$ cat src/rtl/elem_sdiv_by_row_seq_if.sv
// Common fixed-point bundle: format parameters plus clock and reset.
interface fixedp #(
    parameter int WIDTH = 16,
    parameter int SCALE = 8
) (
    input logic clk,
    input logic reset
);
    modport dut (input clk, input reset);
endinterface

$ cat src/rtl/elem_sdiv_by_row_seq.sv
// Sequential element-wise signed fixed-point divide of a matrix by a row vector.
module elem_sdiv_by_row_seq #(
    parameter int ROWS  = 1,
    parameter int COLS  = 1,
    parameter int LANES = 1,
    parameter int WIDTH = 16,
    parameter int SCALE = 8
) (
    fixedp.dut                                   g,
    input  logic                                 start_i,
    input  logic [ROWS-1:0][COLS-1:0][WIDTH-1:0] a_i,
    input  logic [COLS-1:0][WIDTH-1:0]           b_i,
    output logic                                 busy_o,
    output logic                                 done_o,
    output logic [ROWS-1:0][COLS-1:0][WIDTH-1:0] f_o,
    output logic                                 dz_o,
    output logic                                 ovf_o
);
    localparam int QB   = WIDTH + SCALE;
    localparam int CNTW = $clog2(QB);
    localparam int RIW  = (ROWS > 1) ? $clog2(ROWS) : 1;
    localparam int CIW  = (COLS > 1) ? $clog2(COLS) : 1;
    localparam logic [QB-1:0] QPMAX = QB'((1 << (WIDTH-1)) - 1);
    localparam logic [QB-1:0] QNMAX = QB'(1 << (WIDTH-1));
    localparam logic [WIDTH-1:0] MAXV = {1'b0, {(WIDTH-1){1'b1}}};
    localparam logic [WIDTH-1:0] MINV = {1'b1, {(WIDTH-1){1'b0}}};

    if (COLS % LANES != 0) begin : g_lanes_chk
        $error("COLS must be a multiple of LANES");
    end
    if (g.WIDTH != WIDTH || g.SCALE != SCALE) begin : g_fmt_chk
        $error("fixedp format does not match WIDTH/SCALE");
    end

    typedef enum logic [2:0] {IDLE, LOAD, ITER, STORE, DONE} state_t;

    state_t state_q, state_d;
    logic [ROWS-1:0][COLS-1:0][WIDTH-1:0] a_q, a_d, f_q, f_d;
    logic [COLS-1:0][WIDTH-1:0] b_q, b_d;
    logic [RIW-1:0]  row_q, row_d;
    logic [CIW-1:0]  col_q, col_d;
    logic [CNTW-1:0] cnt_q, cnt_d;
    logic [LANES-1:0][QB-1:0]    num_q, num_d;
    logic [LANES-1:0][WIDTH-1:0] rem_q, rem_d;
    logic [LANES-1:0][WIDTH:0]   den_q, den_d;
    logic [LANES-1:0] neg_q, neg_d, zd_q, zd_d, an_q, an_d;
    logic dz_q, dz_d, ovf_q, ovf_d;

    logic [CIW-1:0]   ci;
    logic [WIDTH-1:0] ai, bi, amag;
    logic [WIDTH:0]   be, t;
    logic [QB-1:0]    q;
    logic [WIDTH-1:0] res;
    logic             last;

    always_comb begin
        state_d = state_q;
        a_d = a_q;
        b_d = b_q;
        f_d = f_q;
        row_d = row_q;
        col_d = col_q;
        cnt_d = cnt_q;
        num_d = num_q;
        rem_d = rem_q;
        den_d = den_q;
        neg_d = neg_q;
        zd_d = zd_q;
        an_d = an_q;
        dz_d = dz_q;
        ovf_d = ovf_q;
        ci = '0;
        ai = '0;
        bi = '0;
        amag = '0;
        be = '0;
        t = '0;
        q = '0;
        res = '0;
        last = (row_q == RIW'(ROWS-1)) && (col_q == CIW'(COLS-LANES));
        unique case (state_q)
            IDLE: begin
                if (start_i) begin
                    a_d = a_i;
                    b_d = b_i;
                    dz_d = 1'b0;
                    ovf_d = 1'b0;
                    row_d = '0;
                    col_d = '0;
                    state_d = LOAD;
                end
            end
            LOAD: begin
                for (int l = 0; l < LANES; l++) begin
                    ci = CIW'(int'(col_q) + l);
                    ai = a_q[row_q][ci];
                    bi = b_q[ci];
                    amag = ai[WIDTH-1] ? (~ai + 1'b1) : ai;
                    be = {bi[WIDTH-1], bi};
                    num_d[l] = {amag, {SCALE{1'b0}}};
                    den_d[l] = be[WIDTH] ? (~be + 1'b1) : be;
                    rem_d[l] = '0;
                    an_d[l] = ai[WIDTH-1];
                    neg_d[l] = ai[WIDTH-1] ^ bi[WIDTH-1];
                    zd_d[l] = (bi == '0);
                end
                cnt_d = '0;
                state_d = ITER;
            end
            ITER: begin
                // restoring step: quotient bits shift into num from the right
                for (int l = 0; l < LANES; l++) begin
                    t = {rem_q[l], num_q[l][QB-1]};
                    if (t >= den_q[l]) begin
                        rem_d[l] = WIDTH'(t - den_q[l]);
                        num_d[l] = {num_q[l][QB-2:0], 1'b1};
                    end else begin
                        rem_d[l] = t[WIDTH-1:0];
                        num_d[l] = {num_q[l][QB-2:0], 1'b0};
                    end
                end
                cnt_d = cnt_q + 1'b1;
                if (cnt_q == CNTW'(QB-1)) begin
                    state_d = STORE;
                end
            end
            STORE: begin
                for (int l = 0; l < LANES; l++) begin
                    ci = CIW'(int'(col_q) + l);
                    q = num_q[l];
                    if (zd_q[l]) begin
                        res = an_q[l] ? MINV : MAXV;
                        dz_d = 1'b1;
                    end else if (neg_q[l]) begin
                        if (q > QNMAX) begin
                            res = MINV;
                            ovf_d = 1'b1;
                        end else begin
                            res = ~q[WIDTH-1:0] + 1'b1;
                        end
                    end else if (q > QPMAX) begin
                        res = MAXV;
                        ovf_d = 1'b1;
                    end else begin
                        res = q[WIDTH-1:0];
                    end
                    f_d[row_q][ci] = res;
                end
                if (last) begin
                    state_d = DONE;
                end else begin
                    state_d = LOAD;
                    if (col_q == CIW'(COLS-LANES)) begin
                        col_d = '0;
                        row_d = row_q + 1'b1;
                    end else begin
                        col_d = col_q + CIW'(LANES);
                    end
                end
            end
            DONE: state_d = IDLE;
            default: state_d = IDLE;
        endcase
    end

    always_ff @(posedge g.clk) begin
        if (g.reset) begin
            state_q <= IDLE;
            a_q <= '0;
            b_q <= '0;
            f_q <= '0;
            row_q <= '0;
            col_q <= '0;
            cnt_q <= '0;
            num_q <= '0;
            rem_q <= '0;
            den_q <= '0;
            neg_q <= '0;
            zd_q <= '0;
            an_q <= '0;
            dz_q <= 1'b0;
            ovf_q <= 1'b0;
        end else begin
            state_q <= state_d;
            a_q <= a_d;
            b_q <= b_d;
            f_q <= f_d;
            row_q <= row_d;
            col_q <= col_d;
            cnt_q <= cnt_d;
            num_q <= num_d;
            rem_q <= rem_d;
            den_q <= den_d;
            neg_q <= neg_d;
            zd_q <= zd_d;
            an_q <= an_d;
            dz_q <= dz_d;
            ovf_q <= ovf_d;
        end
    end

    assign busy_o = (state_q != IDLE);
    assign done_o = (state_q == DONE);
    assign f_o = f_q;
    assign dz_o = dz_q;
    assign ovf_o = ovf_q;
endmodule

$ cat src/flat_wrapper.sv
// flat-port wrapper written by rule: the top's interface ports become plain ports
module elem_sdiv_by_row_seq_flat 
#(
    parameter int ROWS  = 1,
    parameter int COLS  = 1,
    parameter int LANES = 1,
    parameter int WIDTH = 16,
    parameter int SCALE = 8
)
  (start_i, a_i, b_i, busy_o, done_o, f_o, dz_o, ovf_o, clk, reset);
  fixedp #(.WIDTH(WIDTH), .SCALE(SCALE)) g_i (.clk(clk), .reset(reset));
  input  logic start_i;
  input  logic [ROWS-1:0][COLS-1:0][WIDTH-1:0] a_i;
  input  logic [COLS-1:0][WIDTH-1:0] b_i;
  output logic busy_o;
  output logic done_o;
  output logic [ROWS-1:0][COLS-1:0][WIDTH-1:0] f_o;
  output logic dz_o;
  output logic ovf_o;
  input wire logic clk;
  input wire logic reset;
  elem_sdiv_by_row_seq #(.ROWS(ROWS), .COLS(COLS), .LANES(LANES), .WIDTH(WIDTH), .SCALE(SCALE)) u_core (.g(g_i), .start_i(start_i), .a_i(a_i), .b_i(b_i), .busy_o(busy_o), .done_o(done_o), .f_o(f_o), .dz_o(dz_o), .ovf_o(ovf_o));
endmodule
$ cat config.mk
export PLATFORM = ihp-sg13g2
export DESIGN_NAME = elem_sdiv_by_row_seq_flat
export DESIGN_NICKNAME = d
export VERILOG_FILES = /design/src/rtl/elem_sdiv_by_row_seq_if.sv /design/src/rtl/elem_sdiv_by_row_seq.sv /design/src/flat_wrapper.sv
export SDC_FILE = /design/constraint.sdc
export NUM_CORES = 1
export LEC_CHECK = 0
export BUFFER_PORTS_ARGS = -buffer_cell sg13g2_buf_4
export CELL_PAD_IN_SITES_DETAIL_PLACEMENT = 2
export CELL_PAD_IN_SITES_GLOBAL_PLACEMENT = 2
export CORE_MARGIN = 18
export CORE_UTILIZATION = 40
export DETAILED_ROUTE_END_ITERATION = 10
export HOLD_SLACK_MARGIN = 0.05
export PLACE_DENSITY_LB_ADDON = 0.1
export SLEW_MARGIN = 20
export SYNTH_ARGS = -nofsm -noshare
export SYNTH_HDL_FRONTEND = slang
export SYNTH_SLANG_ARGS = --single-unit
$ cat constraint.sdc
create_clock -name clk -period 2.3 [get_ports clk]
set_input_delay 0.115 -clock clk [delete_from_list [all_inputs] [get_ports clk]]
set_output_delay 0.115 -clock clk [all_outputs]
set_load 0.05 [all_outputs]
Yosys cells after proc, flatten, opt, wreduce, memory -nomap -nowiden
Cells that the tools add are included.
{"block": "totals", "wordCells": 99, "input_bits": 35, "output_inout_bits": 20, "reg_bits": 120}
{"block": "classes", "eq_ne": 13, "reduce_logical": 14, "n_bitwise": 6, "addsub": 7, "mux": 37, "n_lt_le_gt_ge": 7}
{"cell": "16-bit two-way mux", "n": 13}
{"cell": "24-bit case mux with 2 select lines", "n": 1}
{"cell": "16-bit by 1-bit adder with 16-bit output, second input constant", "n": 2}
{"cell": "16-bit NOT", "n": 2}
{"cell": "16-bit case mux with 2 select lines", "n": 1}
{"cell": "24-bit by 15-bit greater-than comparator with 1-bit output, second input constant", "n": 1}
{"cell": "24-bit by 16-bit greater-than comparator with 1-bit output, second input constant", "n": 1}
{"cell": "17-bit by 1-bit adder with 17-bit output, second input constant", "n": 1}
{"cell": "17-bit greater-or-equal comparator", "n": 1}
{"cell": "17-bit two-way mux", "n": 1}
{"cell": "17-bit NOT", "n": 1}
{"cell": "16-bit bitwise mux", "n": 1}
{"cell": "16-bit logical NOT", "n": 1}
{"cell": "16-bit subtractor", "n": 1}
{"cell": "3-bit case mux with 4 select lines", "n": 1}
{"cell": "1-bit two-way mux", "n": 11}
{"cell": "5-bit case mux with 2 select lines", "n": 1}
{"cell": "3-bit two-way mux", "n": 3}
{"cell": "2-bit != test, second input constant", "n": 4}
{"cell": "1-bit case mux with 2 select lines", "n": 4}
{"cell": "3-bit by 2-bit == test with 1-bit output, second input constant", "n": 2}
{"cell": "3-bit AND reduction", "n": 2}
{"cell": "5-bit by 1-bit adder with 5-bit output, second input constant", "n": 1}
{"cell": "5-bit == test, second input constant", "n": 1}
{"cell": "17 further kinds", "n": 26}

Longest topological paths before layout
Gate-level depths: netlist of run 1.
{"block": "depth", "depth_word": 7, "depth_mapped": 15, "depth_no_buf": 10}

Least setup slack after synthesis of run 1
Ideal clock, no wire load.
{"block": "synth_timing", "kind": "register to register", "startpoint": "reg u_core.num_q[0] (netlist name)", "endpoint": "reg u_core.f_q, in the netlist u_core.f_o[6]", "synth_period_minus_slack_ns": 1.733, "required_ns": 2.177, "setup_slack_ns": 0.567, "stages_incl_launch_ff": 16, "setup_time_ns": 0.123, "arrival_time_ns": 1.610, "cell_sequence": "dfrbpq_1 -> buf_4 -> or3_1 -> buf_4 -> or4_1 -> buf_4 -> or4_1 -> buf_2 -> o21ai_1 -> and3_1 -> buf_8 -> a21o_1 -> a22oi_1 -> nand2_1 -> a22oi_1 -> nor2_1"}
{"block": "synth_between", "elab_chain_len": 7, "word_cells_on_any_way": 10, "cone_classes": "add/sub: 1; order compare: 2; mux: 6; bitwise: 1"}
{"element": "start: declaration", "line_no": "elem_sdiv_by_row_seq.sv:43", "source": "logic [LANES-1:0][QB-1:0] num_q, num_d;"}
{"element": "start signal: assignment", "line_no": "elem_sdiv_by_row_seq.sv:191", "source": "num_q <= num_d;"}
{"element": "16-bit NOT", "line_no": "elem_sdiv_by_row_seq.sv:139", "source": "res = ~q[WIDTH-1:0] + 1'b1;"}
{"element": "16-bit by 1-bit adder with 16-bit output", "line_no": "elem_sdiv_by_row_seq.sv:139"}
{"element": "16-bit two-way mux", "line_no": "elem_sdiv_by_row_seq.sv:135", "source": "if (q > QNMAX) begin"}
{"element": "16-bit two-way mux (*)", "line_no": "elem_sdiv_by_row_seq.sv:134", "source": "end else if (neg_q[l]) begin"}
{"element": "16-bit two-way mux (*)", "line_no": "elem_sdiv_by_row_seq.sv:131", "source": "if (zd_q[l]) begin"}
{"element": "16-bit two-way mux (*)", "line_no": "elem_sdiv_by_row_seq.sv:81", "source": "unique case (state_q)"}
{"element": "16-bit bitwise mux (*)", "line_no": "elem_sdiv_by_row_seq.sv:147", "source": "f_d[row_q][ci] = res;"}
{"element": "end signal: assignment", "line_no": "elem_sdiv_by_row_seq.sv:171", "source": "f_q <= '0;"}
{"element": "end signal: assignment", "line_no": "elem_sdiv_by_row_seq.sv:187", "source": "f_q <= f_d;"}
{"element": "end: declaration", "line_no": "elem_sdiv_by_row_seq.sv:38", "source": "logic [ROWS-1:0][COLS-1:0][WIDTH-1:0] a_q, a_d, f_q, f_d;"}
Every way passes the cells marked *; elsewhere a longest branch is shown, timed or not. The select of a mux whose other input is x is not followed.
A chain may end at the register's enable or synchronous reset.

Final worst setup path of run 1
{"block": "layout_timing", "startpoint": "reg u_core.num_q[0] (netlist name)", "endpoint": "reg u_core.f_q, in the netlist u_core.f_o[7]"}
Same word-level chain as after synthesis.

==> metrics, run 1 <==
status=finished with violations; failing checks=max-fanout violations; Post-synth top flop=dfrbpq_1; largest net degree at the start of global routing=17; FILL cells=approximately 2100; max_cap viols=0; Hold Crit Class=register to register; chip width=approximately 220 um; TritonCTS Buffers=49; max_slew headroom=79.4%; largest area contributor in the netlist=dfrbpq_1; post-synthesis register bit count=118; Avg Inst Size Synth=about 15 um^2; Setup violations, final=0; clock share of power=approximately 43%; critical path type=register to register; routed len/inst=~26 um; remaining antenna violation count=0; final worst path period share=between 80% and 90%; drt pass-1 iters=4; via count=between 6000 and 7000; clock root buffer=buf_8; sw power=~0.0014 W; CP max FO=8; DR iter-0 viols=between 200 and 300; Synth warnings=1; vias in the first global route=roughly 7300; Final #Nets=between 1000 and 1500; pins over their fanout limit=1; synth cell count leaders=nand2_1, dfrbpq_1, nor2_1; Setup Skew=slightly below 10 ps; antenna violations before repair=0; Gates resized, CTS repair=0; GRT Util Overall=under 10%; power share of the combinational group=between 10% and 20%; worst slew pin tran=roughly 520 ps; switching share of total power=between 20% and 30%; drt drc=0; Final HPWL DP=~21000 um; CTS Buffer Depth=3; Initial Utilization=about two fifths; H-tree levels=5; clock sink count=approximately 120; post-synthesis cell area=approximately 13000 um^2; # diodes=0; drt via density=5.69; routed wire length=roughly 29000 um; row count=47; Fin. Hold Viols=0; Clk Latency, worst-skew pair=roughly 380 ps; # IOs=55; fin worst setup slack=260 ps; pwr dens=a little over 400 nW/um^2; Max Clock Freq=490 MHz; ratio of cells with drive above 1 in the final layout=10.3%; count leader, synth=nand2_1; Die Y=~220 um; CP Launch Type=register; synth unique cells=35; Cell Int Power=around 0.0053 W; share of the yosys chip area belonging to registers=between 40% and 50%; Setup WS pre-CTS=339 ps; Worst-path clk slew=roughly 30 ps; die area=roughly 47000 um^2; Area Overhead vs Synth=26.2%; Leak=approximately 1000 nW; global-route wire length before repair=roughly 47000 um; Tap Cells=0; GP Congestion=0.490; Setup crit end kind=register; CTS tree=built; largest cells by area after synthesis=dfrbpq_1, nand2_1, a21oi_1; RSZ-0062 raised after global routing=no; GR Overflow Total=0; VDD IR max=roughly 13000 uV; Synth top area share=44.4%; setup tns final=0 ps; CP arrival=2290 ps; Slew Limit Fails=0; Core Area=between 30000 and 40000 um^2; count of input and output buffers=54; Tmin final=around 2000 ps; WP data required=~2600 ps; Synth Instances=~890; sequential power share=44.0%
path summary, 6_finish.rpt:
| check | startpoint | to | slack [ps] | cells past startpoint |
|---|---|---|---|---|
| setup / recovery | u_core.num_q[0] | u_core.f_o[7] | 260 | 10 |
| hold / removal | u_core.rem_q[9] | u_core.rem_q[9] | 300 | 2 |
| hold reg to reg | u_core.rem_q[9] | u_core.rem_q[9] | 300 | 2 |
| setup reg to reg | u_core.num_q[0] | u_core.f_o[7] | 260 | 10 |
layout by cell type (no fill, tap or decap), types with 12 or more instances in the layout:
cell type / count
a21oi_1: 88
a221oi_1: 15
a22oi_1: 40
buf_1: 64
buf_16: 16
buf_4: 54
buf_8: 33
dfrbpq_1: 118
dlygate4sd3_1: 34
inv_1: 41
nand2_1: 128
nand2b_1: 31
nand3_1: 17
nor2_1: 90
nor2b_1: 19
nor3_1: 34
o21ai_1: 61
or3_1: 12
tiehi: 118
xnor2_1: 44
cells by family (layout without fill, tap and decap cells):
logic type	count (synthesis)	count (layout)	synth area share (%)
simple gates	389	389	25.7
compound gates	216	216	16.6
flops	118	118	44.4
buf+inv	113	243	7.52
xor+xnor	51	51	5.68
other cells	1	118	0.0557
final cells by class:
type	instances	area (um^2)	share of cell area, %
clock buffers	49	1500	9.15
clock inverters	10	54.4	0.331
inverters	31	169	1.03
multi-input cells	656	6260	38.1
flip-flops and latches	118	5780	35.2
tie cells	118	856	5.21
repair buffers	153	1810	11.0
flip-flops by register name, indices dropped and copies added, names as in the netlist:
signal and cells:
u_core.dz_o 1, u_core.zd_q 1, u_core.f_o 16, u_core.state_q 3
u_core.row_q 1, u_core.rem_q 16, u_core.ovf_o 1, u_core.an_q 1
u_core.neg_q 1, u_core.den_q 16, u_core.cnt_q 5, u_core.a_q 16
u_core.b_q 16, u_core.num_q 24
power groups by stage:
| stage | clock, W | combinational, W | sequential, W |
|---|---|---|---|
| CTS | 0.00294 | 0.000895 | 0.00299 |
| finish | 0.00291 | 0.000895 | 0.00299 |
| global route | 0.00305 | 0.00101 | 0.00300 |
| global placement | 0 | 0.000824 | 0.00301 |
| detailed placement | 0 | 0.000846 | 0.00301 |
| floorplan | 0 | 0.000690 | 0.00298 |
what timing repair did:
item | CTS | global route
setup buffers | 0 | 0
hold endpoints to repair | 35 | 0
hold buffers | 34 | 0
metal layers:
layer / wire length [um] / up-vias / GRT usage, %
Metal5: 0 / - / 0
Metal4: 228 / 0 / 0
Metal3: 12600 / 46 / 13.3
Metal2: 16100 / 2936 / 21.0
Metal1: - / 3480 / -
per-stage QoR:
stage | instances | hold slack [ps] | area [um^2] | util (%) | total power [W]
floorplan | 1005 | 221 | 13900 | - | 0.00367
global placement | 1042 | 288 | 14300 | 44.8 | 0.00383
detailed placement | 1042 | 291 | 14300 | 44.8 | 0.00386
CTS | 1135 | 270 | 16400 | 51.4 | 0.00683
global route | 1135 | 282 | 16400 | 51.4 | 0.00706
finish | 1135 | 300 | 16400 | 51.4 | 0.00679
critical path: stages (launching register included):
cell and delay (ps):
dfrbpq_1 230, or3_1 230, or4_1 270, or4_1 230, o21ai_1 160, nand3_1 340
o21ai_1 180, nand2_1 80, nand3_1 60, a22oi_1 60, nor2_1 70
No activity file was read; power rests on OpenSTA's default activity.
==> run 2, diff against run 1 <==
- CORE_MARGIN: 18 -> default
==> run 2 against run 1 <==
The flow still finishes with violations (max-fanout violations). Sequential share of layout area up 0.078 points. Clock-buffer cell count is the same. Non-clock buffer count is 5 lower. Critical path depth decreased by 1. Worst setup slack got worse by 20 ps. Routed wire length is 1.4% higher. Flip-flop and latch count stayed put. Critical endpoint is now u_core.f_o[8]. Largest cell class unchanged.
==> metrics, run 2 (synthesis results as in run 1) <==
VDD IR max=roughly 4700 uV; FILL cells=roughly 2000; max_cap viols=0; vias in the first global route=roughly 7300; routed len/inst=26.0 um; die area=between 40000 and 50000 um^2; Initial Utilization=40.7%; worst slew pin tran=between 500 and 600 ps; Max Clock Freq=a little under 500 MHz; Setup violations, final=0; Gates resized, CTS repair=0; final worst path period share=between 80% and 90%; Post-Route Utilization=around half; Area Overhead vs Synth=25.9%; ratio of cells with drive above 1 in the final layout=approximately a tenth; RSZ-0062 raised after global routing=no; Hold Crit Class=input port to register; Post-CTS Setup Bufs=0; setup tns final=0 ps; chip width=~220 um; status=finished with violations; DR iter-0 viols=approximately 250; post-layout total power=roughly 0.007 W; Tmin final=2060 ps; Die Y=approximately 220 um; routed wire length=just under 30000 um; failing checks=max-fanout violations; Leak=about 1100 nW; H-tree levels=5; pins over their fanout limit=1; Largest Register=u_core.num_q; clock root buffer=buf_8; Slew Limit Fails=0; GR Overflow Total=0; Clk Latency, worst-skew pair=around 370 ps; CP max FO=8; CTS Buffer Depth=3; fin worst setup slack=241 ps; largest net degree at the start of global routing=17; Worst-path clk slew=approximately 20 ps; CTS tree=built; critical path type=register to register; global-route wire length before repair=about 48000 um; multi-input logic area=roughly 6300 um^2; max_slew headroom=approximately three quarters; antenna violations before repair=0; Core Area=~32000 um^2; FF/Latch Area=about 5800 um^2; Setup Skew=7.08 ps; drt pass-1 iters=4; CP arrival=~2300 ps; CP Launch Type=register; number of flip-flops in the largest register=24; WP data required=between 2000 and 3000 ps; # diodes=0; Setup WS pre-CTS=about 300 ps; Fin. Hold Viols=0; row count=between 40 and 50; # IOs=55; commonest non-fill, non-tap cells in the layout=nand2_1, dfrbpq_1, tiehi; Setup crit end kind=register; Tap Cells=0; pwr dens=around 420 nW/um^2; Final HPWL DP=between 20000 and 25000 um; commonest non-fill, non-tap cell in the layout=nand2_1; hold slack=roughly 300 ps; drt drc=0; clock sink count=about 120; GRT Util Overall=slightly below 9%; drt via density=5.69; TritonCTS Buffers=slightly below 50; count of input and output buffers=between 50 and 60; remaining antenna violation count=0; via count=6435; Final #Nets=1157; GP Congestion=between 0.4 and 0.5
-- run 2: path summary, 6_finish.rpt --
path / to / cells after the start / slack [ps] / start
worst max-delay path: u_core.f_o[8] / 9 / 240 / u_core.num_q[0]
worst min-delay path: u_core.f_o[7] / 3 / 290 / reset
worst max register to register: u_core.f_o[8] / 9 / 240 / u_core.num_q[0]
worst min register to register: u_core.cnt_q[4] / 2 / 310 / u_core.cnt_q[4]
-- run 2: through the flow --
stage | area, um^2 | instances
floorplan | 13900 | 1005
global placement | 14300 | 1037
global route | 16400 | 1130
detailed placement | 14300 | 1037
CTS | 16400 | 1130
finish | 16400 | 1130
-- run 2: timing repair --
| action | in CTS | in global routing |
|---|---|---|
| hold buffers | 34 | 0 |
| setup endpoints to repair | 0 | 0 |
| hold endpoints to repair | 37 | 0 |
-- run 2: power by group --
group,total (W),internal (W),switching (W)
sequential,0.00299,0.00291,0.0000782
combinational,0.000895,0.000363,0.000532
clock,0.00292,0.00207,0.000852
total,0.00681,0.00535,0.00146
-- run 2: cell type report --
type                    count  area share (%)
multi-input cells         656            38.2
clock buffers              49            9.17
clock inverters            10           0.332
flip-flops and latches    118            35.3
inverters                  31            1.03
repair buffers            148            10.8
tie cells                 118            5.22
-- run 2: per-layer routing --
layer | up-vias | part of all wire, % | GRT usage (%) | routed length, um
Metal1 | 3464 | - | - | -
Metal2 | 2940 | 56 | 21.9 | 16400
Metal3 | 31 | 44 | 14.0 | 12800
Metal4 | 0 | 0.54 | 0 | 159
Metal5 | - | 0 | 0 | 0
-- run 2: worst max-delay path, cell delays in order (launching register included) --
cell      delay (ps)
dfrbpq_1         220
or3_1            240
or4_1            280
or4_1            230
o21ai_1          170
nand3_1          330
buf_1            160
o21ai_1          100
a22oi_1           90
a21oi_1           90
==> run 3, diff against run 2 <==
- CORE_MARGIN: default -> 22
- CORE_UTILIZATION: 40 -> 38
==> run 3 against run 2 <==
Fmax down 3.5%. Worst setup slack worse by 75 ps. Largest power group unchanged. Critical path depth up 1. The run still ends with max-fanout violations unresolved. Clock skew up 7.0 ps. Largest cell class unchanged.
==> metrics, run 3 (synthesis results as in run 1) <==
Setup Skew=about 14 ps; largest net degree at the start of global routing=17; CP Cell Sequence=or3_1, or4_1, or4_1, o21ai_1, nand3_1, o21ai_1, nand2_1, nand3_1, a22oi_1, nor2_1; Setup violations, final=0; Tap Cells=0; Slew Limit Fails=0; CTS Buffer Depth=3; Clk Latency, worst-skew pair=approximately 380 ps; critical path type=register to register; Max Clock Freq=approximately 470 MHz; Cell Int Power=~0.0054 W; setup tns final=0 ps; commonest non-fill, non-tap cell in the layout=nand2_1; Layout Cells excl Fill=approximately 1100; RSZ-0062 raised after global routing=no; DR iter-0 viols=200; GRT Util Overall=under 10%; antenna violations before repair=0; placed cells=1040; GR Overflow Total=0; FF-to-FF path depth=10; drt drc=0; via count=between 6000 and 7000; switching share of total power=approximately a fifth; CP max FO=8; row count=48; TritonCTS Buffers=49; worst slew pin tran=approximately 400 ps; Die Y=around 230 um; status=finished with violations; Hold Crit Class=input port to register; Metal2 usage=18.6%; Critical Path Slowest Stage Cell=nand3_1; ratio of cells with drive above 1 in the final layout=10.7%; VDD IR max=15500 uV; final worst path period share=roughly 93%; sw power=approximately 0.0015 W; chip width=around 230 um; H-tree levels=5; pins over their fanout limit=1; Core Area=between 30000 and 40000 um^2; hold path cells=3; failing checks=max-fanout violations; drt pass-1 iters=4; count of input and output buffers=54; WP data required=approximately 2500 ps; CP arrival=2380 ps; number of flip-flops in the largest register=24; Area Overhead vs Synth=26.2%; routed length on Metal3=13100 um; clock root buffer=buf_8; # IOs=55; CTS tree=built; sequential power share=between 40% and 50%; routed wire length=a little under 30000 um; GRT busiest layer=Metal2; die area=roughly 53000 um^2; Global Route Metal4 Usage=0%; clock sink count=between 100 and 150; WL Metal4=about 90 um; GP Congestion=0.499; Setup WS pre-CTS=approximately 260 ps; clock share of power=between 40% and 50%; commonest non-fill, non-tap cells in the layout=nand2_1, dfrbpq_1, tiehi; Tmin final=2130 ps; Fin. Hold Viols=0; remaining antenna violation count=0; Worst-path clk slew=roughly 20 ps; Final #Nets=between 1000 and 1500; routed len/inst=25.7 um; fin worst setup slack=165 ps; power share of the combinational group=between 10% and 20%; # diodes=0; Initial Utilization=38.8%; vias in the first global route=a little over 7000; post-layout total power=about 0.007 W; max_slew headroom=84.0%; drt via density=between 5 and 6; Largest Register=u_core.num_q; max_cap viols=0; Leak=1140 nW; global-route wire length before repair=~47000 um; Metal3 Usage GRT=12.4%; CP max stage delay=370 ps; Final HPWL DP=21200 um; Metal2 wire length=roughly 16000 um; CP Launch Type=register; Setup crit end kind=register; pwr dens=414 nW/um^2
## run 3: power by group through the flow
stage,clock network (W),logic (W),registers (W)
final,0.00291,0.000905,0.00299
after global placement,0,0.000841,0.00301
after CTS,0.00295,0.000906,0.00299
after floorplan,0,0.000690,0.00298
after global routing,0.00307,0.00101,0.00300
after detailed placement,0,0.000861,0.00301
## run 3: final cells by class
| type | count | area (um^2) |
|---|---|---|
| Clock buffer | 49 | 1500 |
| Tie cell | 118 | 856 |
| Clock inverter | 10 | 54.4 |
| Inverter | 31 | 169 |
| Timing Repair Buffer | 151 | 1810 |
| Fill cell | 2183 | 17100 |
| Multi-Input combinational cell | 656 | 6260 |
| Sequential cell | 118 | 5780 |
## run 3: worst paths after layout
check | startpoint | end | slack, ps
max reg2reg | u_core.num_q[0] | u_core.f_o[7] | 170
max | u_core.num_q[0] | u_core.f_o[7] | 170
min | reset | u_core.den_q[15] | 270
min reg2reg | u_core.rem_q[9] | u_core.rem_q[9] | 300
## run 3: worst max-delay path: cells and delay by family (launching register included)
| kind | cells | cell delay [ps] |
|---|---|---|
| AOI/OAI and AO/OA | 3 | 410 |
| DFF | 1 | 230 |
| and+or+nand+nor | 7 | 1370 |
## run 3: timing repair
action | in CTS | in global routing
endpoints found under the hold margin | 37 | 0
setup buffers | 0 | 0
resized for setup | 0 | 0
endpoints found under the setup margin | 0 | 0
hold buffers | 34 | 0
## run 3: per-stage QoR
stage	util [%]	area [um^2]	hold WS, ps
after floorplan	-	13900	221
after global placement	42.7	14300	264
after detailed placement	42.7	14300	262
after CTS	49.0	16400	259
after global routing	49.0	16400	255
final	49.0	16400	272
## run 3: layer usage
layer	part of all wire, %	vias to the layer above
Metal1	-	3475
Metal2	55	2895
Metal3	45	30
Metal4	0.31	2
Metal5	0.048	-
